$ cat src/rtl/cpu_sequencer.sv
// cpu_sequencer -- multi-cycle Hack-style instruction sequencer.
//
// Each instruction takes five cycles: FETCH -> LATCH -> WAIT -> EXEC -> WB.
// The sequencer owns PC and IR and runs the ALU. The A, D and M storage lives
// in an external memory controller. This block drives that controller through
// data_out and the three write-enable pulses.
//
// Ports:
//   clk, rst          clock, synchronous active-high reset
//   rom_addr  [15:0]  instruction ROM address (= PC)
//   rom_data  [15:0]  instruction word, valid one cycle after rom_addr
//   reg_a_in  [15:0]  current A register
//   reg_d_in  [15:0]  current D register
//   reg_m_in  [15:0]  current RAM[A]
//   reg_a_en          write data_out to A
//   reg_d_en          write data_out to D
//   reg_m_en          write data_out to RAM[A]
//   data_out  [15:0]  value to write
//   pc_out    [15:0]  current PC
//   halted            self-jump halt detected
//
// Optional feature: define CPU_SEQUENCER_HALT_EN to enable halt detection.
// With it enabled, "0;JMP" to its own address stops the sequencer in FETCH
// until reset. Without it, halted is tied low and self-jumps simply loop.
//
// Output timing: every output is registered. Values that are decided in EXEC
// become visible during WB. The deferred C-instruction A write is decided in
// WB and becomes visible in the following FETCH cycle. As a result, an M write
// always uses the old A.

module cpu_sequencer (
    input  logic        clk,
    input  logic        rst,
    output logic [15:0] rom_addr,
    input  logic [15:0] rom_data,
    input  logic [15:0] reg_a_in,
    input  logic [15:0] reg_d_in,
    input  logic [15:0] reg_m_in,
    output logic        reg_a_en,
    output logic        reg_d_en,
    output logic        reg_m_en,
    output logic [15:0] data_out,
    output logic [15:0] pc_out,
    output logic        halted
);

    localparam logic [2:0] S_FETCH = 3'd0;
    localparam logic [2:0] S_LATCH = 3'd1;
    localparam logic [2:0] S_WAIT  = 3'd2;
    localparam logic [2:0] S_EXEC  = 3'd3;
    localparam logic [2:0] S_WB    = 3'd4;

    logic [2:0]  state;
    logic [15:0] pc;
    logic [15:0] ir;

    // C-instruction fields
    logic        is_c;
    logic        f_a, f_zx, f_nx, f_zy, f_ny, f_f, f_no;
    logic        f_da, f_dd, f_dm;
    logic [2:0]  f_j;

    assign is_c = ir[15];
    assign f_a  = ir[12];
    assign f_zx = ir[11];
    assign f_nx = ir[10];
    assign f_zy = ir[9];
    assign f_ny = ir[8];
    assign f_f  = ir[7];
    assign f_no = ir[6];
    assign f_da = ir[5];
    assign f_dd = ir[4];
    assign f_dm = ir[3];
    assign f_j  = ir[2:0];

    // ALU
    logic [15:0] x_op, y_op, alu_raw, alu;
    logic        alu_zr, alu_ng, take_jump;

    always_comb begin
        x_op = reg_d_in;
        y_op = f_a ? reg_m_in : reg_a_in;
        if (f_zx) x_op = 16'h0000;
        if (f_nx) x_op = ~x_op;
        if (f_zy) y_op = 16'h0000;
        if (f_ny) y_op = ~y_op;
        alu_raw = f_f ? (x_op + y_op) : (x_op & y_op);
        alu     = f_no ? ~alu_raw : alu_raw;
    end

    assign alu_zr    = (alu == 16'h0000);
    assign alu_ng    = alu[15];
    assign take_jump = (f_j[2] & alu_ng) | (f_j[1] & alu_zr) | (f_j[0] & ~alu_ng & ~alu_zr);

`ifdef CPU_SEQUENCER_HALT_EN
    logic halt_q;
    logic halt_hit;
    // An unconditional jump to its own address can never make progress.
    assign halt_hit = is_c && (f_j == 3'b111) && (reg_a_in == pc);
    assign halted   = halt_q;
`else
    assign halted   = 1'b0;
`endif

    assign rom_addr = pc;
    assign pc_out   = pc;

    always_ff @(posedge clk) begin
        if (rst) begin
            state    <= S_FETCH;
            pc       <= 16'h0000;
            ir       <= 16'h0000;
            data_out <= 16'h0000;
            reg_a_en <= 1'b0;
            reg_d_en <= 1'b0;
            reg_m_en <= 1'b0;
`ifdef CPU_SEQUENCER_HALT_EN
            halt_q   <= 1'b0;
`endif
        end else begin
            // Enables are single-cycle pulses by default.
            reg_a_en <= 1'b0;
            reg_d_en <= 1'b0;
            reg_m_en <= 1'b0;
            case (state)
                S_FETCH: begin
`ifdef CPU_SEQUENCER_HALT_EN
                    if (!halt_q) state <= S_LATCH;
`else
                    state <= S_LATCH;
`endif
                end
                S_LATCH: begin
                    ir    <= rom_data;
                    state <= S_WAIT;
                end
                S_WAIT: begin
                    // M follows A through a 2-cycle path; let it settle.
                    state <= S_EXEC;
                end
                S_EXEC: begin
                    if (!is_c) begin
                        data_out <= {1'b0, ir[14:0]};
                        reg_a_en <= 1'b1;
                        pc       <= pc + 16'd1;
                    end else begin
                        data_out <= alu;
                        reg_d_en <= f_dd;
                        reg_m_en <= f_dm;
                        pc       <= take_jump ? reg_a_in : pc + 16'd1;
                    end
                    state <= S_WB;
`ifdef CPU_SEQUENCER_HALT_EN
                    // D/M writes of the halting instruction still go out.
                    // Its A write and WB are skipped.
                    if (halt_hit) begin
                        halt_q <= 1'b1;
                        state  <= S_FETCH;
                    end
`endif
                end
                S_WB: begin
                    // The A write is issued one cycle after the M write.
                    // This ensures the M write still uses the old A.
                    reg_a_en <= is_c & f_da;
                    state    <= S_FETCH;
                end
                default: state <= S_FETCH;
            endcase
        end
    end

endmodule

$ cat config.mk
export PLATFORM = ihp-sg13g2
export DESIGN_NAME = cpu_sequencer
export DESIGN_NICKNAME = d
export VERILOG_FILES = /design/src/rtl/cpu_sequencer.sv
export SDC_FILE = /design/constraint.sdc
export NUM_CORES = 1
export LEC_CHECK = 0
export BUFFER_PORTS_ARGS = -buffer_cell sg13g2_buf_2
export CORE_ASPECT_RATIO = 1.4
export CORE_MARGIN = 35
export CORE_UTILIZATION = 45
export DETAILED_ROUTE_END_ITERATION = 7
export GPL_ROUTABILITY_DRIVEN = 0
export HOLD_SLACK_MARGIN = 0.08
export PLACE_DENSITY_LB_ADDON = 0.25
export SETUP_SLACK_MARGIN = 0.05
export SKIP_CTS_REPAIR_TIMING = 1
export SLEW_MARGIN = 20
export SYNTH_ARGS = -nofsm -noshare
export SYNTH_HDL_FRONTEND = slang
export SYNTH_SLANG_ARGS = --single-unit
$ cat constraint.sdc
create_clock -name clk -period 9.6 [get_ports clk]
set_input_delay 2.88 -clock clk [delete_from_list [all_inputs] [get_ports clk]]
set_output_delay 2.88 -clock clk [all_outputs]
set_load 0.05 [all_outputs]
---- Yosys cells after proc, flatten, opt, wreduce, memory -nomap -nowiden ----
Cells that the tools add are included.
storage, ports and cells
  bits in registers ....................... 54
  input bits .............................. 66
  output and inout bits ................... 52
  logic and storage cells ................. 44
cells by class
  add/subtract/negate cells ............... 2
  eq/ne operators ......................... 4
  multiplexer cells ....................... 13
  bitwise gates (word level) .............. 15
  reduce and logical (&&, ||, !) cells .... 3
operators with widths
  operator                                                          count
  16-bit two-way mux                                                10
  16-bit NOT                                                        3
  16-bit by 1-bit adder with 16-bit output (second input constant)  1
  16-bit adder                                                      1
  16-bit bitwise AND                                                1
  16-bit logical NOT                                                1
  3-bit one-hot mux with 4 select lines                             1
  3-bit by 2-bit == test with 1-bit output (second input constant)  2
  1-bit bitwise AND                                                 5
  1-bit NOT                                                         4
  3-bit by 1-bit == test with 1-bit output (second input constant)  1
  3-bit == test (second input constant)                             1
  3-bit logical NOT                                                 1
  3-bit OR reduction                                                1
  1-bit bitwise OR                                                  2
  1-bit one-hot mux with 2 select lines                             1
  1-bit two-way mux                                                 1

---- Depth between registers and ports, before layout ----
Gate-level depths: netlist of run 1.
  word-level depth ........................ 14
  gate-level depth with buffers ........... 23
  mapped depth without buffers ............ 16

---- Worst setup path after synthesis of run 1 ----
No wires, ideal clock.
  kind .................................... input-to-reg
  start ................................... in reg_d_in[0]
  end ..................................... reg pc[15], in the netlist pc_out[15]
  setup time .............................. 133 ps
  arrival ................................. 5436 ps
  data required time ...................... 9467 ps
  slack ................................... 4031 ps
  stages on the path ...................... 19
  path buffers ............................ 3
  path through ............................ nor2b_2 > xnor2_1 > a221oi_1 > or3_1 > nand4_1 > buf_2 > a221oi_1 > buf_1 > o21ai_1 > and2_1 > xnor2_1 > a221oi_1 > mux2_1 > or4_1 > or4_1 > a221oi_1 > buf_4 > or4_1 > nand4_1
on the way
  longest elaborated chain between the ends .. 13
  elaborated cells between the ends (all ways) .. 19
  classes of those cells .................. add/sub: 1; mux: 6; bitwise: 11; reduce/logical: 1
ends and longest elaborated chain
  element                                                RTL line  RTL
  start, declared                                        37        input logic [15:0] reg_d_in,
  16-bit two-way mux *                                   83        if (f_zx) x_op = 16'h0000;
  16-bit NOT                                             84        if (f_nx) x_op = ~x_op;
  16-bit two-way mux *                                   84
  16-bit adder or 16-bit bitwise AND (tied branches)     87        alu_raw = f_f ? (x_op + y_op) : (x_op & y_op);
  16-bit two-way mux *                                   87
  16-bit NOT                                             88        alu = f_no ? ~alu_raw : alu_raw;
  16-bit two-way mux *                                   88
  16-bit logical NOT or 1-bit NOT (tied branches)        91, 93
  1-bit bitwise AND or 1-bit NOT (tied branches)         93        assign take_jump = (f_j[2] & alu_ng) | (f_j[1] & alu_zr) | (f_j[0] & ~alu_ng & ~alu_zr);
  1-bit bitwise OR or 1-bit bitwise AND (tied branches)  93
  1-bit bitwise OR *                                     93
  16-bit two-way mux *                                   150       pc <= take_jump ? reg_a_in : pc + 16'd1;
  16-bit two-way mux *                                   142       if (!is_c) begin
  end signal, assigned                                   145       pc <= pc + 16'd1;
  end signal, assigned                                   150
  end, declared                                          54        logic [15:0] pc;
Every way passes the cells marked *; elsewhere a longest branch is shown, timed or not.
A chain may end at the register's enable or synchronous reset.

---- Worst setup path in the final report of run 1 ----
  start ................................... in reg_d_in[1]
  end ..................................... reg pc[4], in the netlist pc_out[4]
The elaborated chain is that of the path after synthesis.

==> flow_summary_export.csv, run 1 <==
group,metric,value,unit
grt,gr-total-overflow,0,
logic_synthesis,netlist_instances,820,
worst_hold_path,hold_path_end,"reg_m_en$_SDFF_PP0_",
setup_path,reg2reg_slack,5.07,ns
clock_tree,cts_max_level,3,
setup_path,crit_required,9.65,ns
worst_hold_path,hold_start,"ir[3]$_SDFFE_PP0P_",
setup_path,cp-end-kind,"flop",
sta,finalHoldViolCount,0,
sta,period_minus_slack,6.85,ns
die,rows,46,
placement,hpwl,21.3,mm
die,die_area,0.0489,mm^2
worst_hold_path,hold_depth,1,
logic_synthesis,synth_xor_area_share,7.69,%
routing,avgRoutedWirePerCell,25.5,um
logic_synthesis,synthFlopType,"dfrbpq_1",
die,initial_utilization,46.3,%
pwr,p_per_area,67.2,mW/mm^2
final_layout,antenna_cells,0,
setup_path,timing.rr.end,"pc_out[4]$_SDFFE_PP0P_",
logic_synthesis,yosys_warnings,1,
sta,fin_crit_sh,71.4,%
die,ioPinCount,118,
setup_path,rr_startpoint,"ir[12]$_SDFFE_PP0P_",
sta,maxSlewViolCount,0,
die,die_y,248,um
routing,vias_per_cell,5.89,
sta,tns,0,ns
logic_synthesis,synthSimpleGateAreaFrac,36.2,%
routing,vias,5829,
clock_tree,cts_max_path_buffers,2,
logic_synthesis,netlist_area,0.0102,mm^2
sta,tightestPinTransition,0.398,ns
logic_synthesis,ys_seq_area_share,25.9,%
logic_synthesis,ys_types,36,
setup_path,max_stage_delay,0.32,ns
sta,rsz0062_at_grt,"false",
clock_tree,clock_latency,0.18,ns
routing,drtAntennaViolNets,0,
sta,fmaxAchievable,0.146,GHz
final_layout,area_growth,13.9,%
logic_synthesis,synth_comb_area_leader,"simple AND/OR/NAND/NOR gates",
clock_tree,cts.sink_count,54,
die,die_w,197,um
die,core_area,0.0220,mm^2
logic_synthesis,synth_compound_area_share,16.6,%
routing,first_pass_iters,4,
grt,antenna_found_initial,0,
pwr,ir_worst_vdd,1.53,mV
grt,grt_pass1_vias,5532,
final_layout,fin_nets,1056,
worst_hold_path,hold_class,"flop to flop",
sta,whs,0.288,ns
placement,portBuffers,116,
setup_path,cp_max_fo,8,
logic_synthesis,synthMuxAreaShare,3.56,%
run_status,status,"complete, no violations",
logic_synthesis,avgSynthCellArea,12.4,um^2
sta,skew,0.00852,ns
sta,max_slew_margin,84.1,%
grt,grt_pass1_wl,37.7,mm
setup_path,start_kind,"input pin",
logic_synthesis,ys_seq_elements,54,
routing,wirelength,25.2,mm
setup_path,critPathArrivalTime,6.90,ns
die,taps,0,
setup_path,cp_cell_sequence,"buf_2, nor2b_1, xnor2_1, buf_1, nor2_1, or3_1, nand4_1, a221oi_1, o21ai_1, o21ai_1, o21ai_1, and4_1, nor3_1, mux2_1, or4_1, a221oi_1, buf_1, buf_1, buf_1, buf_1, buf_1, or4_1, nand4_1",
job,maxCapViolCount,0,
grt,grt_max_degree,9,
final_layout,drive_above_1_share,13.5,%
clock_tree,cts_root_buffer,"buf_8",
setup_path,cpMostUsedCell,"buf_1",
routing,drc_errors,0,
setup_path,ff2ff_path_depth,22,
grt,grt_usage,6.66,%
clock_tree,cts_tree,"done",
final_layout,fillers,1405,
sta,finalSetupViolCount,0,
setup_path,critPathSlowestCell,"a221oi_1",
routing,drt-initial-drc-count,322,
clock_tree,clkTransAtPathRegs,0.03,ns
clock_tree,tritoncts.num_buffers,9,
pwr,p_leak,683,nW
setup_path,crit_type,"input pin to flop",
sta,drv_fanout,0,
## kinds of logic (layout without fill, tap and decap cells)
group,after synthesis,after routing
AND/OR/NAND/NOR,396,396
AO/OA/AOI/OAI,170,170
buffers and inverters,124,241
XOR/XNOR,54,54
flip-flops,54,54
multiplexers,20,20
other,2,55
## synthesized netlist by cell type (14+ instances only)
library cell	instances	area (um^2)
o21ai_1	61	553
buf_2	14	127
nand2b_1	42	381
a221oi_1	16	232
nand2_1	73	530
buf_1	63	457
a21oi_1	72	653
mux2_1	20	363
nor3_1	37	336
nor2_1	69	501
or4_1	21	305
nand3_1	22	200
nor4_1	17	185
nor2b_1	27	245
dfrbpq_1	54	2650
inv_1	33	180
nand3b_1	14	178
nand4_1	21	229
xnor2_1	50	726
and2_1	19	172
## critical path, delay by kind of cell
family,cells,cell delay (ns)
AOI/OAI and AO/OA,5,1.21
xor gates and xnor gates,1,0.17
buffers and inverters,7,1.12
muxes,1,0.21
and+or+nand+nor,9,1.29
## power breakdown
| group | total (W) | switching [W] | internal [W] |
|---|---|---|---|
| clock | 0.000127 | 0.0000570 | 0.0000697 |
| sequential | 0.000345 | 0.0000153 | 0.000330 |
| combinational | 0.000308 | 0.000197 | 0.000111 |
## metrics by stage
| step | total power, W | area [um^2] | instances | util (%) | setup slack [ns] |
|---|---|---|---|---|---|
| 2_1_floorplan | 0.000591 | 10600 | 873 | - | 4.03 |
| 3_3_place_gp | 0.000651 | 11400 | 979 | 51.7 | 2.79 |
| 3_5_place_dp | 0.000655 | 11400 | 979 | 51.7 | 2.63 |
| 4_1_cts | 0.000784 | 11600 | 990 | 52.7 | 2.82 |
| 5_1_grt | 0.000824 | 11600 | 990 | 52.7 | 2.35 |
| 6_report | 0.000780 | 11600 | 990 | 52.7 | 2.75 |
## metal layers
layer / routed length (um) / up-vias / track usage [%]
Metal5: 0 / - / 0
Metal1: - / 3133 / -
Metal3: 10100 / 122 / 9.60
Metal4: 836 / 0 / 0
Metal2: 14300 / 2574 / 17.9
## registers in the layout (all words and copies together) (netlist names)
signal,flops
reg_d_en,1
data_out,16
reg_a_en,1
reg_m_en,1
pc_out,16
state,3
ir,16
## how the worst max path moves through the flow
| stage | cells past startpoint | slack (ns) | to | from |
|---|---|---|---|---|
| 2_1_floorplan | 19 | 4.03 | pc_out[15]$_SDFFE_PP0P_ | reg_d_in[0] |
| 3_3_place_gp | 23 | 2.79 | pc_out[4]$_SDFFE_PP0P_ | reg_d_in[1] |
| 3_5_place_dp | 23 | 2.63 | pc_out[4]$_SDFFE_PP0P_ | reg_d_in[1] |
| 4_1_cts | 23 | 2.82 | pc_out[4]$_SDFFE_PP0P_ | reg_d_in[1] |
| 5_1_grt | 23 | 2.35 | pc_out[2]$_SDFFE_PP0P_ | reg_d_in[1] |
| 6_report | 23 | 2.75 | pc_out[4]$_SDFFE_PP0P_ | reg_d_in[1] |
## placed cells by master, fill, tap and decap left out, types with 27 or more instances in the layout
cell type and count:
buf_1 79, inv_1 35, tiehi 54, nor3_1 37, xnor2_1 50, nand2_1 73
a21oi_1 72, nor2b_1 27, dfrbpq_1 54, nand2b_1 42, buf_2 116, o21ai_1 61
nor2_1 69
## cell type report
cell class | count | area (um^2) | share of cell area (%)
multi-input combinational | 640 | 6530 | 56.2
clock buffer | 9 | 212 | 1.83
timing repair buffer | 195 | 1630 | 14.0
inverter | 35 | 194 | 1.67
sequential | 54 | 2650 | 22.8
tie | 55 | 399 | 3.44
clock inverter | 2 | 10.9 | 0.0937
No activity file was read; power rests on OpenSTA's default activity.
==> run 2: changes to the inputs <==
--- a/config.mk
+++ b/config.mk
@@ -5,6 +5,7 @@
 export SDC_FILE = /design/constraint.sdc
 export NUM_CORES = 1
 export LEC_CHECK = 0
+export ABC_AREA = 1
 export BUFFER_PORTS_ARGS = -buffer_cell sg13g2_buf_2
 export CORE_ASPECT_RATIO = 1.4
 export CORE_MARGIN = 35
==> constraint.sdc (replaced) <==
create_clock -name clk -period 6.63 [get_ports clk]
set_input_delay 1.989 -clock clk [delete_from_list [all_inputs] [get_ports clk]]
set_output_delay 1.989 -clock clk [all_outputs]
set_load 0.05 [all_outputs]
==> run 2 against run 1 <==
Hold slack better by 0.0069 ns. Power rose by 23%. Via count down 21%. Sequential power grew 37%. Highest routed layer unchanged. Non-clock buffer count fell by 34. Synthesized cell count decreased by 20%. Critical endpoint is now pc_out[10]$_SDFFE_PP0P_. Clock skew is 0.0024 ns lower.
==> flow_summary_export.csv, run 2 <==
group,metric,value,unit
routing,drtAntennaViolNets,0,
die,die_w,184,um
placement,pre_cts_ws,1.80,ns
worst_hold_path,hold_class,"flop to flop",
run_status,status,"complete, no violations",
logic_synthesis,synthFlopType,"dfrbpq_1",
sta,tns,0,ns
routing,first_pass_iters,4,
final_layout,instances_no_fill,829,
setup_path,max_stage_delay,0.26,ns
pwr,switching_share,29.6,%
die,taps,0,
final_layout,final_cell_mix,"buf_2 (116), nand2_1 (103), nand3_1 (79)",
sta,fin_crit_sh,70.9,%
worst_hold_path,hold_start,"ir[4]$_SDFFE_PP0P_",
logic_synthesis,ys_top_cells_by_count,"nand2_1 (103), nand3_1 (79), inv_1 (72)",
sta,skew,0.00616,ns
setup_path,crit_start,"reg_d_in[0]",
logic_synthesis,ys_seq_elements,54,
logic_synthesis,yosysMostFrequentCell,"nand2_1",
placement,place_area,0.00942,mm^2
die,core_area,0.0176,mm^2
final_layout,area_growth,17.6,%
final_layout,multi_input_area,0.00457,mm^2
final_layout,fin_nets,895,
routing,vias,4588,
die,die_area,0.0423,mm^2
setup_path,cpLargestDelayFamily,"simple AND/OR/NAND/NOR gates",
sta,tightestPinTransition,0.296,ns
sta,fmaxAchievable,0.213,GHz
die,ioPinCount,118,
sta,max_slew_margin,88.2,%
routing,wirelength,21.0,mm
logic_synthesis,yosys_warnings,1,
final_layout,seqCellArea,0.00265,mm^2
final_layout,fillers,1087,
clock_tree,cts_root_buffer,"buf_8",
pwr,netSwitchingPower,0.000285,W
setup_path,crit_type,"input pin to flop",
routing,drt-initial-drc-count,218,
setup_path,critPathSlowestCell,"nand3_1",
grt,antenna_found_initial,0,
grt,grt_max_degree,9,
die,die_y,230,um
final_layout,drive_above_1_share,19.9,%
logic_synthesis,netlist_area,0.00820,mm^2
placement,hpwl,18.4,mm
setup_path,crit_buf_inv,2,
setup_path,cpMostUsedCell,"nand2_2",
sta,finalSetupViolCount,0,
pwr,p_per_area,99.8,mW/mm^2
final_layout,fin_area,0.00964,mm^2
sta,maxSlewViolCount,0,
logic_synthesis,ys_types,30,
pwr,p_comb_share,32.1,%
setup_path,cp-end-kind,"flop",
setup_path,cp_max_fo,8,
setup_path,rr_startpoint,"ir[12]$_SDFFE_PP0P_",
sta,setup_slack,1.93,ns
pwr,p_leak,532,nW
grt,gr-total-overflow,0,
routing,drc_errors,0,
clock_tree,cts.sink_count,54,
sta,rsz0062_at_grt,"false",
job,maxCapViolCount,0,
grt,grt_pass1_wl,31.2,mm
clock_tree,tritoncts.num_buffers,9,
clock_tree,cts_max_level,3,
pwr,ir_worst_vdd,2.24,mV
clock_tree,clkTransAtPathRegs,0.03,ns
pwr,pwr-share-seq,48.9,%
sta,whs,0.294,ns
die,initial_utilization,46.5,%
clock_tree,cts_tree,"done",
placement,placed_cells,818,
pwr,power_frac_clock,19.0,%
final_layout,layout_commonest_cell,"buf_2",
routing,avgRoutedWirePerCell,25.4,um
placement,portBuffers,116,
clock_tree,cts_max_path_buffers,2,
grt,grt_pass1_vias,4472,
die,rows,41,
logic_synthesis,ys_top_cells_by_area,"dfrbpq_1 (32%), xnor2_1 (11%), nand2_1 (9.1%)",
logic_synthesis,netlist_instances,658,
logic_synthesis,avgSynthCellArea,12.5,um^2
clock_tree,clock_latency,0.18,ns
final_layout,antenna_cells,0,
setup_path,start_kind,"input pin",
logic_synthesis,ys_seq_area_share,32.3,%
sta,period_minus_slack,4.70,ns
grt,grt_usage,6.62,%
sta,drv_fanout,0,
sta,finalHoldViolCount,0,
setup_path,critPathArrivalTime,4.75,ns
logic_synthesis,synth_top_area_share,32.3,%
setup_path,crit_required,6.68,ns
routing,vias_per_cell,5.53,
pwr,internal_power,0.000676,W
logic_synthesis,synth_top_cell_by_area,"dfrbpq_1",
==> run 2: cell count changes in the layout (fill, tap and decap cells not counted), moves of 21 or more <==
cell	change
buf_1	-34
inv_1	+39
nand2_1	+30
nand2_2	+22
nand2b_1	-30
nand3_1	+57
nor2_1	-36
nor2b_1	-23
nor3_1	-28
or4_1	-21
==> run 2: power groups by stage <==
stage / Sequential [W] / Combinational, W / Clock [W]
2_1_floorplan: 0.000475 / 0.000242 / 0
3_3_place_gp: 0.000475 / 0.000297 / 0
3_5_place_dp: 0.000475 / 0.000305 / 0
4_1_cts: 0.000471 / 0.000306 / 0.000190
5_1_grt: 0.000472 / 0.000344 / 0.000201
6_report: 0.000471 / 0.000308 / 0.000183
==> run 2: cells by family after synthesis <==
| kind of cell | Yosys count | share of synthesized area [%] |
|---|---|---|
| flip-flops | 54 | 32.3 |
| AND/OR/NAND/NOR | 275 | 28.2 |
| buffers and inverters | 130 | 11.9 |
| other | 2 | 0.177 |
| AO/OA/AOI/OAI | 127 | 15.1 |
| XOR/XNOR | 70 | 12.4 |
==> run 2: path summary, 6_finish.rpt <==
kind	endpoint	slack, ns	depth (start not counted)
max	pc_out[10]$_SDFFE_PP0P_	1.93	30
max reg2reg	pc_out[10]$_SDFFE_PP0P_	3.26	30
min reg2reg	reg_d_en$_SDFF_PP0_	0.29	2
min	reg_d_en$_SDFF_PP0_	0.29	2
==> run 2: final cells by class <==
| class | instances | area share [%] |
|---|---|---|
| Multi-Input combinational cell | 472 | 47.4 |
| Sequential cell | 54 | 27.4 |
| Timing Repair Buffer | 161 | 14.3 |
| Inverter | 76 | 4.44 |
| Tie cell | 55 | 4.14 |
| Clock buffer | 9 | 2.20 |
| Clock inverter | 2 | 0.113 |
==> run 2: layer usage <==
layer   GRT usage, %  vias up  wire (um)
Metal5             0        -          0
Metal4        0.0313        0        769
Metal1             -     2434          -
Metal2          17.2     2041      11300
Metal3          10.0      113       8930
==> run 2: per-stage QoR <==
step	util, %	power [W]
finish	54.7	0.000962
global route	54.7	0.00102
CTS	54.7	0.000967
detailed placement	53.4	0.000780
global placement	53.4	0.000772
floorplan	-	0.000717
==> run 2: worst register-to-register path: cells and delay by family, from the launching register on <==
family,cells,stage delay [ns]
AND/OR/NAND/NOR,21,1.69
XOR/XNOR,2,0.31
flip-flops,1,0.32
buffers and inverters,4,0.68
AO/OA/AOI/OAI,3,0.26
==> run 3: changes to the inputs <==
==> constraint.sdc (replaced) <==
create_clock -name clk -period 3.8 [get_ports clk]
set_input_delay 1.14 -clock clk [delete_from_list [all_inputs] [get_ports clk]]
set_output_delay 1.14 -clock clk [all_outputs]
set_load 0.05 [all_outputs]
==> run 3 against run 2 <==
Sequential share of layout area shrank 0.94 points. Clock-buffer cell count unchanged. Power up 80%. Register-to-register slack worse by 2.5 ns. Via count grew 3.4%. Critical path depth fell by 1. Global-route usage about the same. Largest power group unchanged. Critical endpoint is now pc_out[8]$_SDFFE_PP0P_.
==> flow_summary_export.csv, run 3 (same netlist as run 2, synthesis figures left out) <==
group,metric,value,unit
setup_path,ff2ff_path_depth,26,
sta,tightestPinTransition,0.279,ns
clock_tree,cts_max_level,3,
grt,globalRoutemetal4Util,0.0313,%
sta,setup_slack,0.223,ns
pwr,p_per_area,174,mW/mm^2
pwr,p_leak,514,nW
setup_path,critPathSlowestCell,"o21ai_1",
routing,drt-initial-drc-count,310,
sta,finalSetupViolCount,0,
final_layout,fillers,1077,
final_layout,layout_commonest_cell,"buf_2",
sta,period_minus_slack,3.58,ns
worst_hold_path,hold_class,"flop to flop",
final_layout,seqCellArea,0.00265,mm^2
die,initial_utilization,46.5,%
setup_path,timing.rr.end,"pc_out[8]$_SDFFE_PP0P_",
grt,use_metal2,17.8,%
grt,antenna_found_initial,0,
routing,first_pass_iters,5,
die,die_y,230,um
grt,gr-total-overflow,0,
sta,maxSlewViolCount,0,
routing,drtAntennaViolNets,0,
setup_path,reg2reg_slack,0.72,ns
grt,grt_usage,6.63,%
final_layout,fin_nets,923,
final_layout,fin_util,56.6,%
die,die_w,184,um
clock_tree,clock_latency,0.18,ns
setup_path,critPathArrivalTime,3.63,ns
setup_path,crit_type,"input pin to flop",
final_layout,multi_input_area,0.00460,mm^2
die,die_area,0.0423,mm^2
placement,hpwl,18.5,mm
clock_tree,cts_tree,"done",
setup_path,cp_max_fo,8,
placement,pre_cts_ws,-0.0107,ns
placement,portBuffers,116,
setup_path,max_stage_delay,0.20,ns
clock_tree,cts.sink_count,54,
pwr,ir_worst_vdd,4.25,mV
setup_path,cp-end-kind,"flop",
final_layout,area_growth,21.8,%
grt,grt_use_metal3,9.61,%
run_status,status,"complete, no violations",
setup_path,cpMostUsedCell,"nand2_2",
clock_tree,clkTransAtPathRegs,0.03,ns
worst_hold_path,hold_path_end,"reg_m_en$_SDFF_PP0_",
sta,max_slew_margin,88.9,%
job,maxCapViolCount,0,
die,taps,0,
sta,drv_fanout,0,
sta,skew,0.00634,ns
sta,rsz0062_at_grt,"true",
routing,drc_errors,0,
setup_path,rr_startpoint,"ir[12]$_SDFFE_PP0P_",
clock_tree,cts_root_buffer,"buf_8",
grt,grt_max_degree,9,
die,rows,41,
die,core_area,0.0176,mm^2
final_layout,drive_above_1_share,21.5,%
sta,finalHoldViolCount,0,
die,ioPinCount,118,
clock_tree,tritoncts.num_buffers,9,
grt,grt_pass1_vias,4322,
routing,vias,4743,
routing,wirelength,21.8,mm
final_layout,fin_area,0.00998,mm^2
sta,fmaxAchievable,0.280,GHz
grt,grt_pass1_wl,31.2,mm
routing,vias_per_cell,5.53,
sta,whs,0.283,ns
worst_hold_path,hold_start,"ir[3]$_SDFFE_PP0P_",
clock_tree,cts_max_path_buffers,2,
final_layout,antenna_cells,0,
sta,fin_crit_sh,94.1,%
pwr,power.total,0.00173,W
setup_path,crit_required,3.85,ns
worst_hold_path,hold_depth,2,
routing,avgRoutedWirePerCell,25.4,um
grt,grt.busiest_layer,"Metal2",
placement,place_area,0.00945,mm^2
setup_path,start_kind,"input pin",
final_layout,final_cell_mix,"buf_2 (122), nand2_1 (98), nand3_1 (79)",
run 3: changes by cell type in the layout (fill, tap and decap cells not counted), sizes merged:
cell  previous run  this run
buf            170       198
run 3: stage by stage:
stage               cells  setup TNS (ns)
floorplan             711               0
global placement      822               0
detailed placement    822         -0.0217
CTS                   833               0
global route          857         -0.0636
finish                857               0
run 3: worst max-delay path, delay by kind of cell:
family                    cells  cell delay (ns)
and+or+nand+nor              23             1.82
AOI/OAI and AO/OA             2             0.28
buffers and inverters         3             0.27
xor gates and xnor gates      1             0.11
run 3: metal layers:
metal	up-vias	wire length (um)
Metal5	-	7
Metal3	162	8990
Metal4	2	927
Metal2	2086	11900
Metal1	2493	-
run 3: cell type report:
| type | instances | share of cell area (%) |
|---|---|---|
| tie | 55 | 4.00 |
| multi-input combinational | 472 | 46.1 |
| timing repair buffer | 189 | 16.9 |
| clock inverter | 2 | 0.109 |
| clock buffer | 9 | 2.13 |
| sequential | 54 | 26.5 |
| inverter | 76 | 4.29 |
run 3: worst max-delay path by stage:
stage / endpoint / slack [ns] / cells after the start / start
global placement: pc_out[10]$_SDFFE_PP0P_ / 0.08 / 32 / reg_a_in[0]
detailed placement: pc_out[8]$_SDFFE_PP0P_ / -0.01 / 32 / reg_a_in[0]
finish: pc_out[8]$_SDFFE_PP0P_ / 0.22 / 29 / reg_m_in[0]
floorplan: pc_out[6]$_SDFFE_PP0P_ / 0.50 / 30 / reg_d_in[0]
CTS: pc_out[8]$_SDFFE_PP0P_ / 0.17 / 32 / reg_a_in[0]
global route: pc_out[4]$_SDFFE_PP0P_ / -0.03 / 31 / reg_m_in[0]
run 3: power by group:
| part | switching, W | internal, W | total, W |
|---|---|---|---|
| Clock | 0.000146 | 0.000176 | 0.000323 |
| Combinational | 0.000358 | 0.000232 | 0.000590 |
| Sequential | 0.0000200 | 0.000802 | 0.000822 |
| Total | 0.000524 | 0.00121 | 0.00173 |
